--- src/rtl/mux_pkg.sv ---
// Shared datapath types for the word selectors.
// XLEN sets the default word width.
package mux_pkg;
  localparam int XLEN = 32;
  typedef logic [XLEN-1:0] word_t;
endpackage

--- src/rtl/mux2_comb.sv ---
// Pure combinational two-way word select.
// An unknown select yields an all-X word.
module mux2_comb
  import mux_pkg::*;
#(
  parameter int WIDTH = XLEN
) (
  input  logic [WIDTH-1:0] in0,
  input  logic [WIDTH-1:0] in1,
  input  logic             sel,
  output logic [WIDTH-1:0] y
);

  always_comb begin
    y = 'x;
    unique case (sel)
      1'b0:    y = in0;
      1'b1:    y = in1;
      default: y = 'x;
    endcase
  end

endmodule

--- src/rtl/mux2to1.sv ---
// Word selector with a registered copy and change flag.
// out is combinational; out_r/sel_r/out_chg are 1-cycle registered.
module mux2to1
  import mux_pkg::*;
#(
  parameter int               WIDTH     = XLEN,
  parameter logic [WIDTH-1:0] RESET_VAL = '0
) (
  input  logic             clk,
  input  logic             rst_n,
  input  logic [WIDTH-1:0] in0,
  input  logic [WIDTH-1:0] in1,
  input  logic             sel,
  output logic [WIDTH-1:0] out,
  output logic [WIDTH-1:0] out_r,
  output logic             sel_r,
  output logic             out_chg
);

  mux2_comb #(
    .WIDTH(WIDTH)
  ) u_sel (
    .in0(in0),
    .in1(in1),
    .sel(sel),
    .y  (out)
  );

  always_ff @(posedge clk or negedge rst_n) begin
    if (!rst_n) begin
      out_r   <= RESET_VAL;
      sel_r   <= 1'b0;
      out_chg <= 1'b0;
    end else begin
      out_r   <= out;
      sel_r   <= sel;
      out_chg <= (out != out_r);
    end
  end

endmodule

--- config.mk ---
export PLATFORM = asap7
export DESIGN_NAME = mux2to1
export DESIGN_NICKNAME = d
export VERILOG_FILES = /design/src/rtl/mux_pkg.sv /design/src/rtl/mux2_comb.sv /design/src/rtl/mux2to1.sv
export SDC_FILE = /design/constraint.sdc
export NUM_CORES = 1
export LEC_CHECK = 0
export CORE_ASPECT_RATIO = 0.7
export CORE_MARGIN = 1.5
export CORE_UTILIZATION = 55
export CORNER = BC
export CTS_BUF_LIST = BUFx4_ASAP7_75t_R BUFx8_ASAP7_75t_R
export DETAILED_ROUTE_END_ITERATION = 8
export DONT_BUFFER_PORTS = 1
export GPL_TIMING_DRIVEN = 0
export PLACE_DENSITY_LB_ADDON = 0.15
export SYNTH_ARGS = -nofsm -noshare
export SYNTH_HDL_FRONTEND = slang
export SYNTH_SLANG_ARGS = --single-unit
--- constraint.sdc ---
# times in ps, capacitances in fF
create_clock -name clk -period 375 [get_ports clk]
set_input_delay 37.5 -clock clk [delete_from_list [all_inputs] [get_ports clk]]
set_output_delay 37.5 -clock clk [all_outputs]
set_load 5 [all_outputs]
--- asap7_excerpts/config.mk ---
# Excerpt of asap7/config.mk
# The design's config.mk overrides what is set with ?=.
export DONT_USE_CELLS          = *x1p*_ASAP7* *xp*_ASAP7*
export DONT_USE_CELLS          += SDF* ICG*
export IO_PLACER_H             ?= M4
export IO_PLACER_V             ?= M5
export PLACE_DENSITY ?= 0.60
export MIN_ROUTING_LAYER       ?= M2
export MIN_CLK_ROUTING_LAYER   ?= M4
export MAX_ROUTING_LAYER       ?= M7
--- asap7_excerpts/tech.lef ---
# Excerpt of asap7/lef/asap7_tech_1x_201209.lef
LAYER M1
  TYPE ROUTING ;
  DIRECTION VERTICAL ;
  PITCH 0.036 ;
  WIDTH 0.018 ;
END M1
LAYER M2
  TYPE ROUTING ;
  DIRECTION HORIZONTAL ;
  WIDTH 0.018 ;
  PITCH 0.045 0.036 ;
END M2
LAYER M3
  TYPE ROUTING ;
  DIRECTION VERTICAL ;
  PITCH 0.036 ;
  WIDTH 0.018 ;
END M3
LAYER M4
  TYPE ROUTING ;
  DIRECTION HORIZONTAL ;
  PITCH 0.048 ;
  WIDTH 0.024 ;
END M4
LAYER M5
  TYPE ROUTING ;
  DIRECTION VERTICAL ;
  PITCH 0.048 ;
  WIDTH 0.024 ;
END M5
LAYER M6
  TYPE ROUTING ;
  DIRECTION HORIZONTAL ;
  PITCH 0.064 ;
  WIDTH 0.032 ;
END M6
LAYER M7
  TYPE ROUTING ;
  DIRECTION VERTICAL ;
  PITCH 0.064 ;
  WIDTH 0.032 ;
  TYPE ROUTING ;
  DIRECTION VERTICAL ;
END M7
# Excerpt of asap7/lef/asap7sc7p5t_28_R_1x_220121a.lef
SITE asap7sc7p5t
  CLASS CORE ;
  SIZE 0.054 BY 0.270 ;
END asap7sc7p5t
--- asap7_excerpts/setRC.tcl ---
# Excerpt of asap7/setRC.tcl
# Resistance in kohm and capacitance in fF, per um of wire. Final timing uses extracted values instead.
set_layer_rc -layer M2 -resistance 4.62311E-02 -capacitance 1.84542E-01
set_layer_rc -layer M3 -resistance 3.63251E-02 -capacitance 1.53955E-01
set_layer_rc -layer M4 -resistance 2.03083E-02 -capacitance 1.89434E-01
set_layer_rc -layer M5 -resistance 1.93005E-02 -capacitance 1.71593E-01
set_layer_rc -layer M6 -resistance 1.18619E-02 -capacitance 1.76146E-01
set_layer_rc -layer M7 -resistance 1.25311E-02 -capacitance 1.47030E-01
set_wire_rc -signal -resistance 3.23151E-02 -capacitance 1.73323E-01
set_wire_rc -clock -resistance 5.13971E-02 -capacitance 1.44549E-01
--- asap7_excerpts/cells.lib ---
/* An excerpt, not the whole library; the values are those that the flow read. Cells: for some kinds
   of gate, the type with the most instances after synthesis (run 1). Some cells of the worst setup
   path after synthesis (run 1) are included. Some of that path's arcs have their delay table, with
   only the index points near the path's slews and loads. Of an arc's conditions, only those that
   set its delay on the path are kept. The other tables are samples, cut to their first index
   points. All files have the units and conditions of the first. Other cells, attributes and tables
   are omitted. */
/* asap7/lib/NLDM/asap7sc7p5t_AO_RVT_FF_nldm_211120.lib.gz */
library (asap7sc7p5t_AO_RVT_FF_nldm_211120) {
  delay_model : table_lookup;
  capacitive_load_unit (1,ff);
  leakage_power_unit : "1pW";
  time_unit : "1ps";
  voltage_unit : "1V";
  input_threshold_pct_fall : 50;
  input_threshold_pct_rise : 50;
  nom_temperature : 0;
  nom_voltage : 0.77;
  output_threshold_pct_fall : 50;
  output_threshold_pct_rise : 50;
  slew_lower_threshold_pct_fall : 10;
  slew_lower_threshold_pct_rise : 10;
  slew_upper_threshold_pct_fall : 90;
  slew_upper_threshold_pct_rise : 90;
  operating_conditions (PVT_0P77V_0C) {
    process : 1;
    temperature : 0;
    voltage : 0.77;
  }
  lu_table_template (delay_template_7x7_x1) {
    variable_1 : input_net_transition;
    variable_2 : total_output_net_capacitance;
  }
  cell (AO21x1_ASAP7_75t_R) {
    area : 0.08748;
    pin (Y) {
      direction : output;
      function : "(A1 * A2) + (B)";
      max_capacitance : 46.08;
      timing () {
        related_pin : "B";
        timing_sense : positive_unate;
        timing_type : combinational;
        when : "(!A1 * A2)";
        cell_fall (delay_template_7x7_x1) {
          index_1 ("5, 10");
          index_2 ("5.76, 11.52");
          values ( \
            "27.8794, 41.2786", \
            "28.9953, 42.4014" \
          );
        }
      }
    }
    pin (A1) {
      direction : input;
      capacitance : 0.620008;
    }
    pin (A2) {
      direction : input;
      capacitance : 0.634173;
    }
    pin (B) {
      direction : input;
      capacitance : 0.634463;
    }
  }
}
/* asap7/lib/NLDM/asap7sc7p5t_INVBUF_RVT_FF_nldm_220122.lib.gz */
library (asap7sc7p5t_INVBUF_RVT_FF_nldm_211120) {
  lu_table_template (delay_template_7x7_x1) {
    variable_1 : input_net_transition;
    variable_2 : total_output_net_capacitance;
  }
  cell (BUFx6f_ASAP7_75t_R) {
    area : 0.1458;
    pin (Y) {
      direction : output;
      function : "A";
      max_capacitance : 184.32;
      timing () {
        related_pin : "A";
        timing_sense : positive_unate;
        timing_type : combinational;
        cell_fall (delay_template_7x7_x1) {
          index_1 ("5, 10, 20");
          index_2 ("5.76, 11.52, 23.04");
          values ( \
            "13.293, 16.0337, 20.8956", \
            "14.9841, 17.745, 22.5971", \
            "18.0847, 20.795, 25.6444" \
          );
        }
      }
    }
    pin (A) {
      direction : input;
      capacitance : 1.33316;
    }
  }
  cell (INVx1_ASAP7_75t_R) {
    area : 0.04374;
    leakage_power () {
      value : 32.6162;
    }
    pin (Y) {
      direction : output;
      function : "!A";
      max_capacitance : 46.08;
    }
    pin (A) {
      direction : input;
      capacitance : 0.683716;
    }
  }
}
/* asap7/lib/NLDM/asap7sc7p5t_SIMPLE_RVT_FF_nldm_211120.lib.gz */
library (asap7sc7p5t_SIMPLE_RVT_FF_nldm_250407) {
  lu_table_template (delay_template_7x7) {
    variable_1 : input_net_transition;
    variable_2 : total_output_net_capacitance;
  }
  cell (AND2x2_ASAP7_75t_R) {
    area : 0.08748;
    cell_leakage_power : 91.3895;
    leakage_power () {
      value : 91.3895;
    }
    pin (Y) {
      direction : output;
      function : "(A * B)";
      max_capacitance : 92.16;
      timing () {
        related_pin : "A";
        timing_sense : positive_unate;
        timing_type : combinational;
        cell_fall (delay_template_7x7) {
          index_1 ("5, 10");
          index_2 ("1.44, 2.88, 5.76");
          values ( \
            "14.7889, 17.0451, 20.8803", \
            "16.4898, 18.7461, 22.5859" \
          );
        }
      }
    }
    pin (A) {
      direction : input;
      capacitance : 0.565527;
    }
    pin (B) {
      direction : input;
      capacitance : 0.577011;
    }
  }
  cell (OR4x1_ASAP7_75t_R) {
    area : 0.10206;
    pin (Y) {
      direction : output;
      function : "(A) + (B) + (C) + (D)";
      max_capacitance : 46.08;
      timing () {
        related_pin : "B";
        timing_sense : positive_unate;
        timing_type : combinational;
        cell_fall (delay_template_7x7) {
          index_1 ("5, 10, 20");
          index_2 ("0.72, 1.44");
          values ( \
            "23.7375, 26.6206", \
            "24.6858, 27.5613", \
            "26.8262, 29.6945" \
          );
        }
      }
    }
    pin (A) {
      direction : input;
      capacitance : 0.65693;
    }
    pin (B) {
      direction : input;
      capacitance : 0.613645;
    }
    pin (C) {
      direction : input;
      capacitance : 0.612334;
    }
    pin (D) {
      direction : input;
      capacitance : 0.630443;
    }
  }
  cell (XNOR2x2_ASAP7_75t_R) {
    area : 0.16038;
    cell_leakage_power : 154.365;
    leakage_power () {
      value : 154.365;
    }
    pin (Y) {
      direction : output;
      function : "(A * B) + (!A * !B)";
      max_capacitance : 92.16;
    }
    pin (A) {
      direction : input;
      capacitance : 1.08224;
    }
    pin (B) {
      direction : input;
      capacitance : 1.01434;
    }
  }
}
/* asap7/lib/NLDM/asap7sc7p5t_SEQ_RVT_FF_nldm_220123.lib */
library (asap7sc7p5t_SEQ_RVT_FF_nldm_220123) {
  power_lut_template (passive_power_template_7x1) {
    variable_1 : input_transition_time;
  }
  cell (DFFASRHQNx1_ASAP7_75t_R) {
    area : 0.37908;
    leakage_power () {
      value : 190.671;
    }
    pin (QN) {
      direction : output;
      function : "IQN";
      max_capacitance : 46.08;
    }
    pin (CLK) {
      direction : input;
      capacitance : 0.503152;
      internal_power () {
        when : "(!D * !RESETN * !SETN * !QN)";
        rise_power (passive_power_template_7x1) {
          index_1 ("5, 10, 20");
          values ( \
            "0.3345, 0.32966, 0.324972" \
          );
        }
      }
    }
    pin (D) {
      direction : input;
      capacitance : 0.623429;
    }
    pin (RESETN) {
      direction : input;
      capacitance : 0.802909;
    }
    pin (SETN) {
      direction : input;
      capacitance : 1.16446;
    }
    ff (IQN,IQNN) {
      clear : "!SETN";
      clocked_on : "CLK";
      next_state : "!D";
      preset : "!RESETN";
    }
  }
}
# ---- Word-level counts from Yosys, hierarchy flattened
# Index checks and enable logic that the tools add are counted.
dict set report classes {
  n_addsub 0
  multipliers 0
  div 0
  magnitude_cmp 0
  n_eq_ne 1
  shift 0
  mux 1
  bitwise_logic 1
  n_reduce_logical 0
}
# cell count
set op_table {}
lappend op_table {{case mux 32 bit (2 select lines)} 1}
lappend op_table {{inequality test 32 bit} 1}
lappend op_table {{NOT 1 bit} 1}
dict set report word_totals {
  register_bits 34
  latch_bits 0
  mem_bits_rw 0
  rom_bits 0
  output_inout_bits 66
  wordCells 6
  mem_count 0
}

# ---- Logic depth before layout (Yosys ltp)
# Gate-level depths: netlist (run 1).
dict set report depth {
  ltp_word 3
  depth_mapped 7
  ltp_nobuf 6
}

# ---- Modules after synthesis
# A second synthesis (run 1) with hierarchy kept.
dict set report unflattened {
  cells_unflattened 181
  hier_area_um2 27.644
}
# module n_inst cells_each area_each_um2
set by_module_without_submodules {}
lappend by_module_without_submodules {mux2to1 1 110 20.762}
lappend by_module_without_submodules {mux2_comb 1 71 6.882}

# ---- Worst setup path after synthesis (run 1)
# No wires, ideal clock.
dict set report synth_path {
  path_type {input -> register}
  from {input sel}
  to {register out_chg}
  setup_time_ps 6.0
  arrival_time_ps 192.7
  t_required_ps 369.0
  setup_slack_ps 176.3
  cell_stages 7
  path_cell_list {BUFx6f AND2x2 AO21x1 XNOR2x1 OR4x1 OR5x1 OR4x1}
}
dict set report synth_via {
  elab_chain_cells 3
}
# item line
set synth_rtl {}
lappend synth_rtl {{start, declared} mux2to1.sv:13} ;# input logic sel,
lappend synth_rtl {{NOT 1 bit} mux2_comb.sv:16} ;# unique case (sel)
lappend synth_rtl {{case mux 32 bit (2 select lines) (*)} mux2_comb.sv:16}
lappend synth_rtl {{net out[22]} mux2to1.sv:14} ;# output logic [WIDTH-1:0] out,
lappend synth_rtl {{inequality test 32 bit (*)} mux2to1.sv:37} ;# out_chg <= (out != out_r);
lappend synth_rtl {{end signal, assigned} mux2to1.sv:37}
lappend synth_rtl {{end, declared} mux2to1.sv:17} ;# output logic out_chg
# The timed path passes the listed nets; every way through them passes the cells marked *.

# ---- Final worst setup path (run 1)
# Ends and elaborated chain as after synthesis.

# ---- Use of the excerpt's cells after synthesis (run 1)
# cell_type count total_area_um2
set synth_cell_usage {}
lappend synth_cell_usage {DFFASRHQNx1 34 12.889}
lappend synth_cell_usage {INVx1 34 1.487}
lappend synth_cell_usage {AND2x2 32 2.799}
lappend synth_cell_usage {XNOR2x2 23 3.689}
lappend synth_cell_usage {AO21x1 23 2.012}
lappend synth_cell_usage {OR4x1 5 0.510}
lappend synth_cell_usage {BUFx6f 3 0.437}
lappend synth_cell_usage {{other types (7)} 27 3.295}
lappend synth_cell_usage {{all cells} 181 27.119}

# ---- Slew, load and delay along the worst setup path after synthesis (run 1)
# No wires, ideal clock.
dict set report synth_path_start {
  path_type {input -> register}
  input_arrival_ps 37.5
}
# cell_type pins edge_in_out input_transition_ps load_cap_fF cell_delay_ps
set synth_arcs {}
lappend synth_arcs {BUFx6f {A to Y} {fall to fall} 0.0 6.32 11.9}
lappend synth_arcs {AND2x2 {A to Y} {fall to fall} 8.7 0.63 14.8}
lappend synth_arcs {AO21x1 {B to Y} {fall to fall} 5.4 7.32 31.6}
lappend synth_arcs {XNOR2x1 {B to Y} {fall to fall} 38.3 0.61 21.1}
lappend synth_arcs {OR4x1 {B to Y} {fall to fall} 12.7 0.57 24.6}
lappend synth_arcs {OR5x1 {A to Y} {fall to fall} 9.1 0.63 25.2}
lappend synth_arcs {OR4x1 {D to Y} {fall to fall} 10.8 0.62 26.0}
dict set report synth_path_end {
  arrival_time_ps 192.7
  t_required_ps 369.0
  setup_slack_ps 176.3
}

==> results.json, run 1 <==
{
  "status": "finished, final reports clean",
  "row_count": 21,
  "slew_headroom_pct": 65.1,
  "io_pins": 133,
  "vias_per_cell": 6.70,
  "cts-buffers-inserted": 5,
  "use_m4_pct": 5.49,
  "finalHoldViolCount": 0,
  "die_w_um": 11.4,
  "postCtsSetupRepairBufs": 0,
  "root_buffer": "BUFx4",
  "drt-m2-wl_um": 186,
  "cts_buffer_depth": 2,
  "m3_usage_pct": 14.3,
  "fin_crit_ps": 175,
  "vias": 1783,
  "drive_above_1_share_pct": 36.2,
  "holdWs_ps": 7.69,
  "peakVddDrop_mv": 2.84,
  "power_density_nw_per_um2": 10600,
  "fmax_ghz": 5.70,
  "antenna_cells": 0,
  "path_clk_slew_ps": 14,
  "r2r_cells": 4,
  "p_leak_nw": 15.8,
  "worstSkewPairLatency_ps": 40,
  "worstMarginPinSlew_ps": 112,
  "path_max_fanout": 10,
  "ys_seq_area_share_pct": 47.5,
  "whs_path_depth": 2,
  "post-route-drc-count": 0,
  "setup_violations": 0,
  "rsz0062_at_grt": "no",
  "netlist_area_um2": 27.1,
  "syn_area_per_cell_um2": 0.150,
  "finalSetupTns_ps": 0,
  "ys.flop_type": "DFFASRHQNx1",
  "grt_max_degree": 35,
  "finalMaxSlewViolations": 0,
  "async_flop_share_pct": 100,
  "ctsResizeCount": 0,
  "cts_tree": "built",
  "drt_wl_total_um": 672,
  "final_util_pct": 64.7,
  "worstPathArrival_ps": 210,
  "grt_pass1_vias": 1851,
  "worstSetupPathType": "input port to flip-flop",
  "hpwl_um": 579,
  "postRouteAntennaNets": 0,
  "port_buffers": 0,
  "design.core.area_um2": 47.5,
  "hold_class": "input port to flip-flop",
  "maxCapViolCount": 0,
  "start_kind": "input port",
  "cts.sinks": 34,
  "required_ps": 410,
  "gp_congestion": 0.546,
  "syn2layout_area_growth_pct": 13.3,
  "design.die.area_um2": 101,
  "mostFrequentLayoutCells": "INVx1, DFFASRHQNx1, TIEHIx1, AND2x2",
  "synth-seq-cells": 34,
  "firstDrtPassIters": 4,
  "wl_m3_um": 279,
  "drt_iter0_markers": 28,
  "grt.overflow.total": 0,
  "synth_warnings": 1,
  "nNetsFinal": 291,
  "critPathCaptureType": "flip-flop",
  "grt_first_pass_wirelength_um": 965,
  "grt_util_all_layers_pct": 7.82,
  "fin_skew_ps": 1.91,
  "syn_inst": 181,
  "wire_per_inst_um": 2.53,
  "busiest_layer": "M3",
  "ys_types": 14,
  "die_h_um": 8.87,
  "start_util_pct": 57.1,
  "timing.final.crit_share_pct": 46.8,
  "postCtsHoldBufs": 3,
  "use_m2_pct": 14.0,
  "wl_m4_um": 119,
  "h-tree-depth": 2,
  "fill_cells": 276
}
[stage by stage]
stage	instances	setup WS [ps]	total power, mW	instance area [um^2]
final	266	200	0.324	30.7
after global routing	266	195	0.335	30.7
after CTS	266	200	0.327	30.7
after detailed placement	256	158	0.238	29.8
after global placement	256	161	0.237	29.8
after floorplan	214	176	0.230	28.6
[cell type report]
class | instances | area, um^2 | share of cell area [%]
plain buffers | 6 | 0.671 | 2.18
clock buffers | 7 | 0.714 | 2.33
inverters | 35 | 1.55 | 5.03
multi-input cells | 105 | 12.0 | 39.0
flip-flops and latches | 34 | 12.9 | 42.0
well taps | 42 | 1.22 | 3.99
tie cells | 34 | 1.49 | 4.84
repair buffers | 3 | 0.219 | 0.712
[metal layers]
layer	share of wire, %	up-vias
M6	0	0
M4	18	79
M1	-	594
M7	0	-
M2	28	907
M3	42	203
M5	13	0
[worst paths after layout]
kind,from,endpoint,slack [ps]
max reg2reg,out_r[23],out_chg,217
max in group asynchronous,rst_n,out_r[22],336
min reg2reg,out_r[24],out_chg,87
max,sel,out_chg,200
min,sel,sel_r,8
min in group asynchronous,rst_n,out_r[17],12
[synthesized netlist by cell type (2+ instances only)]
cell type / n / share of area (%)
DFFASRHQNx1: 34 / 48
INVx1: 34 / 5.5
AND2x2: 32 / 10
AO21x1: 23 / 7.4
XNOR2x2: 23 / 14
AO21x2: 9 / 3.4
XNOR2x1: 9 / 5.8
OR4x1: 5 / 1.9
OR5x1: 4 / 1.7
BUFx6f: 3 / 1.6
BUFx2: 2 / 0.54
[logic make-up (layout without fill, tap and decap cells)]
| kind of cell | count (synthesis) | count (layout) | share of synthesized area, % |
|---|---|---|---|
| simple gates | 41 | 41 | 13.9 |
| buf+inv | 41 | 51 | 8.17 |
| flops | 34 | 34 | 47.5 |
| compound gates | 32 | 32 | 10.8 |
| xor+xnor | 32 | 32 | 19.4 |
| other cells | 1 | 34 | 0.161 |
[state kept, by name, indices dropped and copies added (netlist names)]
register	cells
out_r	32
sel_r	1
out_chg	1
[critical path, stage by stage]
cell and delay [ps]:
INVx2 7, BUFx2 25, AO21x1 38, XNOR2x1 23, OR4x1 24, OR5x1 29
OR4x1 24
[power breakdown]
part / switching [mW] / internal (mW)
sequential: 0.00833 / 0.119
combinational: 0.0670 / 0.0439
clock: 0.0418 / 0.0445
Power figures use the tool's default switching activity.
==> run 2, diff against run 1 <==
Clock period 375 ps to 151 ps, I/O delays scaled along.
==> results.json, run 2 (synthesis gave the netlist of run 1 again) <==
{
  "nNetsFinal": 349,
  "die_w_um": 11.4,
  "largest_register": "out_r",
  "wire_per_inst_um": 2.31,
  "path_clk_slew_ps": 15,
  "grt_max_degree": 35,
  "reg_top3": "out_r (32), out_chg (1), sel_r (1)",
  "firstDrtPassIters": 3,
  "maxCapViolCount": 0,
  "drive_above_1_share_pct": 53.9,
  "crit_path_top_delay_cell": "DFFASRHQNx1",
  "gp_congestion": 0.547,
  "port_buffers": 0,
  "critPathCaptureType": "flip-flop",
  "critPathMaxStageDelay_ps": 46,
  "post-place-cells": 256,
  "path_common_cell": "OR4x1",
  "p_leak_nw": 18.5,
  "dpl-instance-area_um2": 30.0,
  "worstSkewPairLatency_ps": 41,
  "violations": "hold timing, setup timing",
  "grt_util_all_layers_pct": 8.82,
  "finalHoldViolCount": 1,
  "grt.overflow.total": 0,
  "h-tree-depth": 2,
  "design.die.area_um2": 101,
  "peakVddDrop_mv": 8.43,
  "drt_iter0_markers": 27,
  "final_common_cell": "BUFx2",
  "drt_wl_total_um": 749,
  "start_kind": "flip-flop",
  "vias_per_cell": 6.25,
  "status": "complete, but fails checks",
  "ctsResizeCount": 0,
  "timing.final.crit_share_pct": 104,
  "worstSetupPathType": "flip-flop to flip-flop",
  "worstPathArrival_ps": 193,
  "antenna_cells": 0,
  "die_h_um": 8.87,
  "fmax_ghz": 6.39,
  "post-route-cell-area_um2": 35.2,
  "vias": 2024,
  "worstMarginPinSlew_ps": 118,
  "grt_pass1_vias": 2100,
  "setup_violations": 1,
  "postRouteAntennaNets": 0,
  "rsz0062_at_grt": "yes",
  "path_cells": "XNOR2x2 > OR4x1 > OR5x1 > OR4x1",
  "worst_slack_ps": -5.46,
  "slew_headroom_pct": 63.1,
  "io_pins": 133,
  "required_ps": 187,
  "row_count": 21,
  "fin_skew_ps": 1.56,
  "power_density_nw_per_um2": 24200,
  "hold_class": "input port to asynchronous set/reset pin",
  "cts_tree": "built",
  "pre_cts_slack_ps": -34.9,
  "path_buf_inv": 0,
  "start_util_pct": 57.1,
  "final_cell_count_no_fill": 324,
  "cts.sinks": 34,
  "fin_crit_ps": 156,
  "syn2layout_area_growth_pct": 29.7,
  "post-route-drc-count": 0,
  "path_max_fanout": 2,
  "root_buffer": "BUFx4",
  "design.core.area_um2": 47.5,
  "grt_first_pass_wirelength_mm": 1.09,
  "holdWs_ps": -0.417,
  "seqCellArea_um2": 12.9,
  "multi_input_area_um2": 12.2,
  "fill_cells": 256,
  "critical-path-top-delay-family": "simple AND/OR/NAND/NOR gates",
  "mostFrequentLayoutCells": "BUFx2, INVx1, DFFASRHQNx1, TIEHIx1, AND2x2",
  "hpwl_um": 578,
  "cts_buffer_depth": 2,
  "cts-buffers-inserted": 5,
  "finalSetupTns_ps": -5.46,
  "finalMaxSlewViolations": 0,
  "largest_reg_flops": 32
}
-- run 2: changes by cell type in the layout (fill, tap and decap cells not counted) --
cell	change
AO21x2	+13
BUFx4f	+1
BUFx2	+57
AO21x1	-13
-- run 2: per-layer routing --
layer / GRT usage (%) / routed length, um / vias to the layer above
M1: - / - / 708
M2: 14.4 / 206 / 1033
M3: 16.9 / 327 / 203
M4: 7.04 / 120 / 80
M5: 5.71 / 95 / 0
M6: 0 / 0 / 0
M7: 0 / 0 / -
-- run 2: final cells by class --
type	count	area share (%)
sequential	34	36.6
multi-input combinational	105	34.6
timing repair buffer	61	12.7
inverter	35	4.39
tie	34	4.23
tap	42	3.48
clock buffer	7	2.03
buffer	6	1.99
-- run 2: path summary, 6_finish.rpt --
path | from | end | slack, ps | depth (start not counted)
worst max-delay path | out_r[6] | out_chg | -5 | 4
worst min-delay path | rst_n | out_r[31] | -0.4 | 2
worst max register to register | out_r[6] | out_chg | -5 | 4
worst min register to register | out_r[11] | out_chg | 87 | 3
max in group asynchronous | rst_n | out_r[11] | 123 | 2
min in group clk | in1[7] | out_r[7] | 4 | 2
-- run 2: through the flow --
step | utilization [%] | power, mW | hold slack (ps)
floorplan | - | 0.574 | -1.80
finish | 74.1 | 0.853 | -0.417
CTS | 74.1 | 0.854 | 3.37
global placement | 63.2 | 0.591 | -1.04
global route | 74.1 | 0.877 | 1.91
detailed placement | 63.2 | 0.594 | -1.15
-- run 2: power by group --
part | internal [mW] | total [mW] | leakage, nW | switching (mW)
clock | 0.110 | 0.217 | 0.533 | 0.107
sequential | 0.295 | 0.316 | 4.00 | 0.0207
combinational | 0.142 | 0.320 | 14.0 | 0.178
-- run 2: repair_timing --
action / in CTS / in global routing
hold endpoints to repair: 67 / 0
setup endpoints to repair: 1 / 1
pin swaps: 7 / 1
hold buffers: 60 / 0
setup buffers: 1 / 0
==> run 3, diff against run 2 <==
Settings changed: BUFFER_PORTS_ARGS set to -buffer_cell BUFx2_ASAP7_75t_R, CORE_UTILIZATION 55 to 41, DONT_BUFFER_PORTS 1 to unset.
==> results.json, run 3 (synthesis gave the netlist of run 1 again) <==
{
  "die_h_um": 9.80,
  "timing.final.crit_share_pct": 106,
  "holdWs_ps": -0.229,
  "gp_congestion": 0.530,
  "path_common_cell": "OR4x1",
  "largest_reg_flops": 32,
  "reg2reg_to": "out_chg",
  "worstSkewPairLatency_ps": 41,
  "grt_max_degree": 35,
  "rr_startpoint": "out_r[21]",
  "die_w_um": 12.7,
  "rrSetupSlack_ps": -9,
  "path_buf_inv": 0,
  "start_util_pct": 43.3,
  "start_kind": "flip-flop",
  "critical-path-top-delay-family": "simple AND/OR/NAND/NOR gates",
  "cts-buffers-inserted": 5,
  "design.die.area_um2": 125,
  "rsz0062_at_grt": "yes",
  "final_util_pct": 70.3,
  "worstPathArrival_ps": 195,
  "p_leak_nw": 23.8,
  "status": "complete, but fails checks",
  "finalMaxSlewViolations": 0,
  "hold_class": "input port to asynchronous set/reset pin",
  "reg_top3": "out_r (32), out_chg (1), sel_r (1)",
  "worstMarginPinSlew_ps": 117,
  "cts_tree": "built",
  "setup_violations": 1,
  "mostFrequentLayoutCells": "BUFx2, INVx1, DFFASRHQNx1, TIEHIx1, AND2x2",
  "port_buffers": 132,
  "finalSetupTns_ps": -8.55,
  "path_max_fanout": 2,
  "worstSetupPathType": "flip-flop to flip-flop",
  "worst_slack_ps": -8.55,
  "violations": "hold timing, setup timing",
  "cts.sinks": 34,
  "firstDrtPassIters": 2,
  "fmax_ghz": 6.27,
  "final_common_cell": "BUFx2",
  "largest_register": "out_r",
  "cts_buffer_depth": 2,
  "grt.overflow.total": 0,
  "syn2layout_area_growth_pct": 62.5,
  "power_density_nw_per_um2": 21600,
  "io_pins": 133,
  "design.core.area_um2": 62.6,
  "root_buffer": "BUFx4",
  "grt_util_all_layers_pct": 7.48,
  "path_clk_slew_ps": 16,
  "hpwl_um": 640,
  "slew_headroom_pct": 63.4,
  "grt_first_pass_wirelength_mm": 1.19,
  "wire_per_inst_um": 1.76,
  "finalHoldViolCount": 1,
  "path_cells": "XNOR2x2 > OR4x1 > OR5x1 > OR4x1",
  "drive_above_1_share_pct": 67.4,
  "r2r_cells": 4,
  "postRouteAntennaNets": 0,
  "antenna_cells": 0,
  "critPathCaptureType": "flip-flop",
  "h-tree-depth": 2,
  "row_count": 24,
  "peakVddDrop_mv": 6.69,
  "drt_iter0_markers": 39,
  "fin_crit_ps": 160,
  "nNetsFinal": 465,
  "post-route-drc-count": 0,
  "cp-startpoint": "out_r[21]",
  "vias": 2418,
  "drt_wl_total_um": 785,
  "fin_skew_ps": 1.94,
  "maxCapViolCount": 0,
  "required_ps": 187,
  "critical_path_depth": 4,
  "critPathMaxStageDelay_ps": 46,
  "crit_path_end": "out_chg",
  "crit_path_top_delay_cell": "DFFASRHQNx1",
  "vias_per_cell": 5.41,
  "p_total_mw": 0.953,
  "grt_pass1_vias": 2389
}
[run 3: cell types whose count changed in the layout (fill, tap and decap cells not counted)]
cell	change
BUFx2	+113
BUFx3	+2
BUFx4	-1
BUFx6f	+1
BUFx8	+1
INVx3	+1
[run 3: layout make-up]
cell class / count / area (um^2)
clock buffers: 7 / 0.787
inverters: 35 / 1.56
well taps: 48 / 1.40
repair buffers: 177 / 13.0
tie cells: 34 / 1.49
flip-flops and latches: 34 / 12.9
clock inverters: 1 / 0.0583
plain buffers: 6 / 0.744
multi-input cells: 105 / 12.2
fillers: 359 / 18.6
[run 3: worst min-delay path by stage]
stage            start  cells after the start   endpoint
2_1_floorplan    rst_n                      0    out_chg
3_3_place_gp       sel                      1      sel_r
3_5_place_dp       sel                      1      sel_r
4_1_cts        in1[15]                      3  out_r[15]
5_1_grt        in1[14]                      3  out_r[14]
6_report         rst_n                      2  out_r[19]
[run 3: power breakdown]
part | switching, mW | internal [mW]
registers | 0.0200 | 0.295
logic | 0.195 | 0.203
clock network | 0.112 | 0.126
[run 3: metrics by stage]
| stage | cell area (um^2) | setup WS [ps] | std cells |
|---|---|---|---|
| floorplan | 28.8 | -18.0 | 214 |
| finish | 44.1 | -8.55 | 447 |
| global route | 44.1 | -11.9 | 447 |
| global placement | 39.8 | -49.6 | 394 |
| CTS | 43.4 | -8.94 | 439 |
| detailed placement | 39.8 | -52.5 | 394 |
[run 3: timing repair]
| action | CTS | global route |
|---|---|---|
| endpoints found under the hold margin | 67 | 6 |
| setup buffers | 0 | 1 |
| hold buffers | 37 | 6 |
| setup endpoints to repair | 1 | 2 |
| gates cloned | 0 | 1 |
| pin swaps | 6 | 1 |
| gates resized for setup | 1 | 5 |
[run 3: routing by layer]
layer | share of wire, % | up-vias | track usage, % | wire, um
M7 | 0 | - | 0 | 0
M6 | 0 | 0 | 0 | 0
M5 | 9.0 | 0 | 4.12 | 71
M4 | 13 | 79 | 4.30 | 99
M3 | 43 | 187 | 13.7 | 339
M2 | 35 | 1211 | 14.8 | 275
M1 | - | 941 | - | -
[run 3: worst register-to-register path, stage by stage (launching register included)]
cell         delay (ps)
DFFASRHQNx1          46
XNOR2x2              27
OR4x1                27
OR5x1                27
OR4x1                28
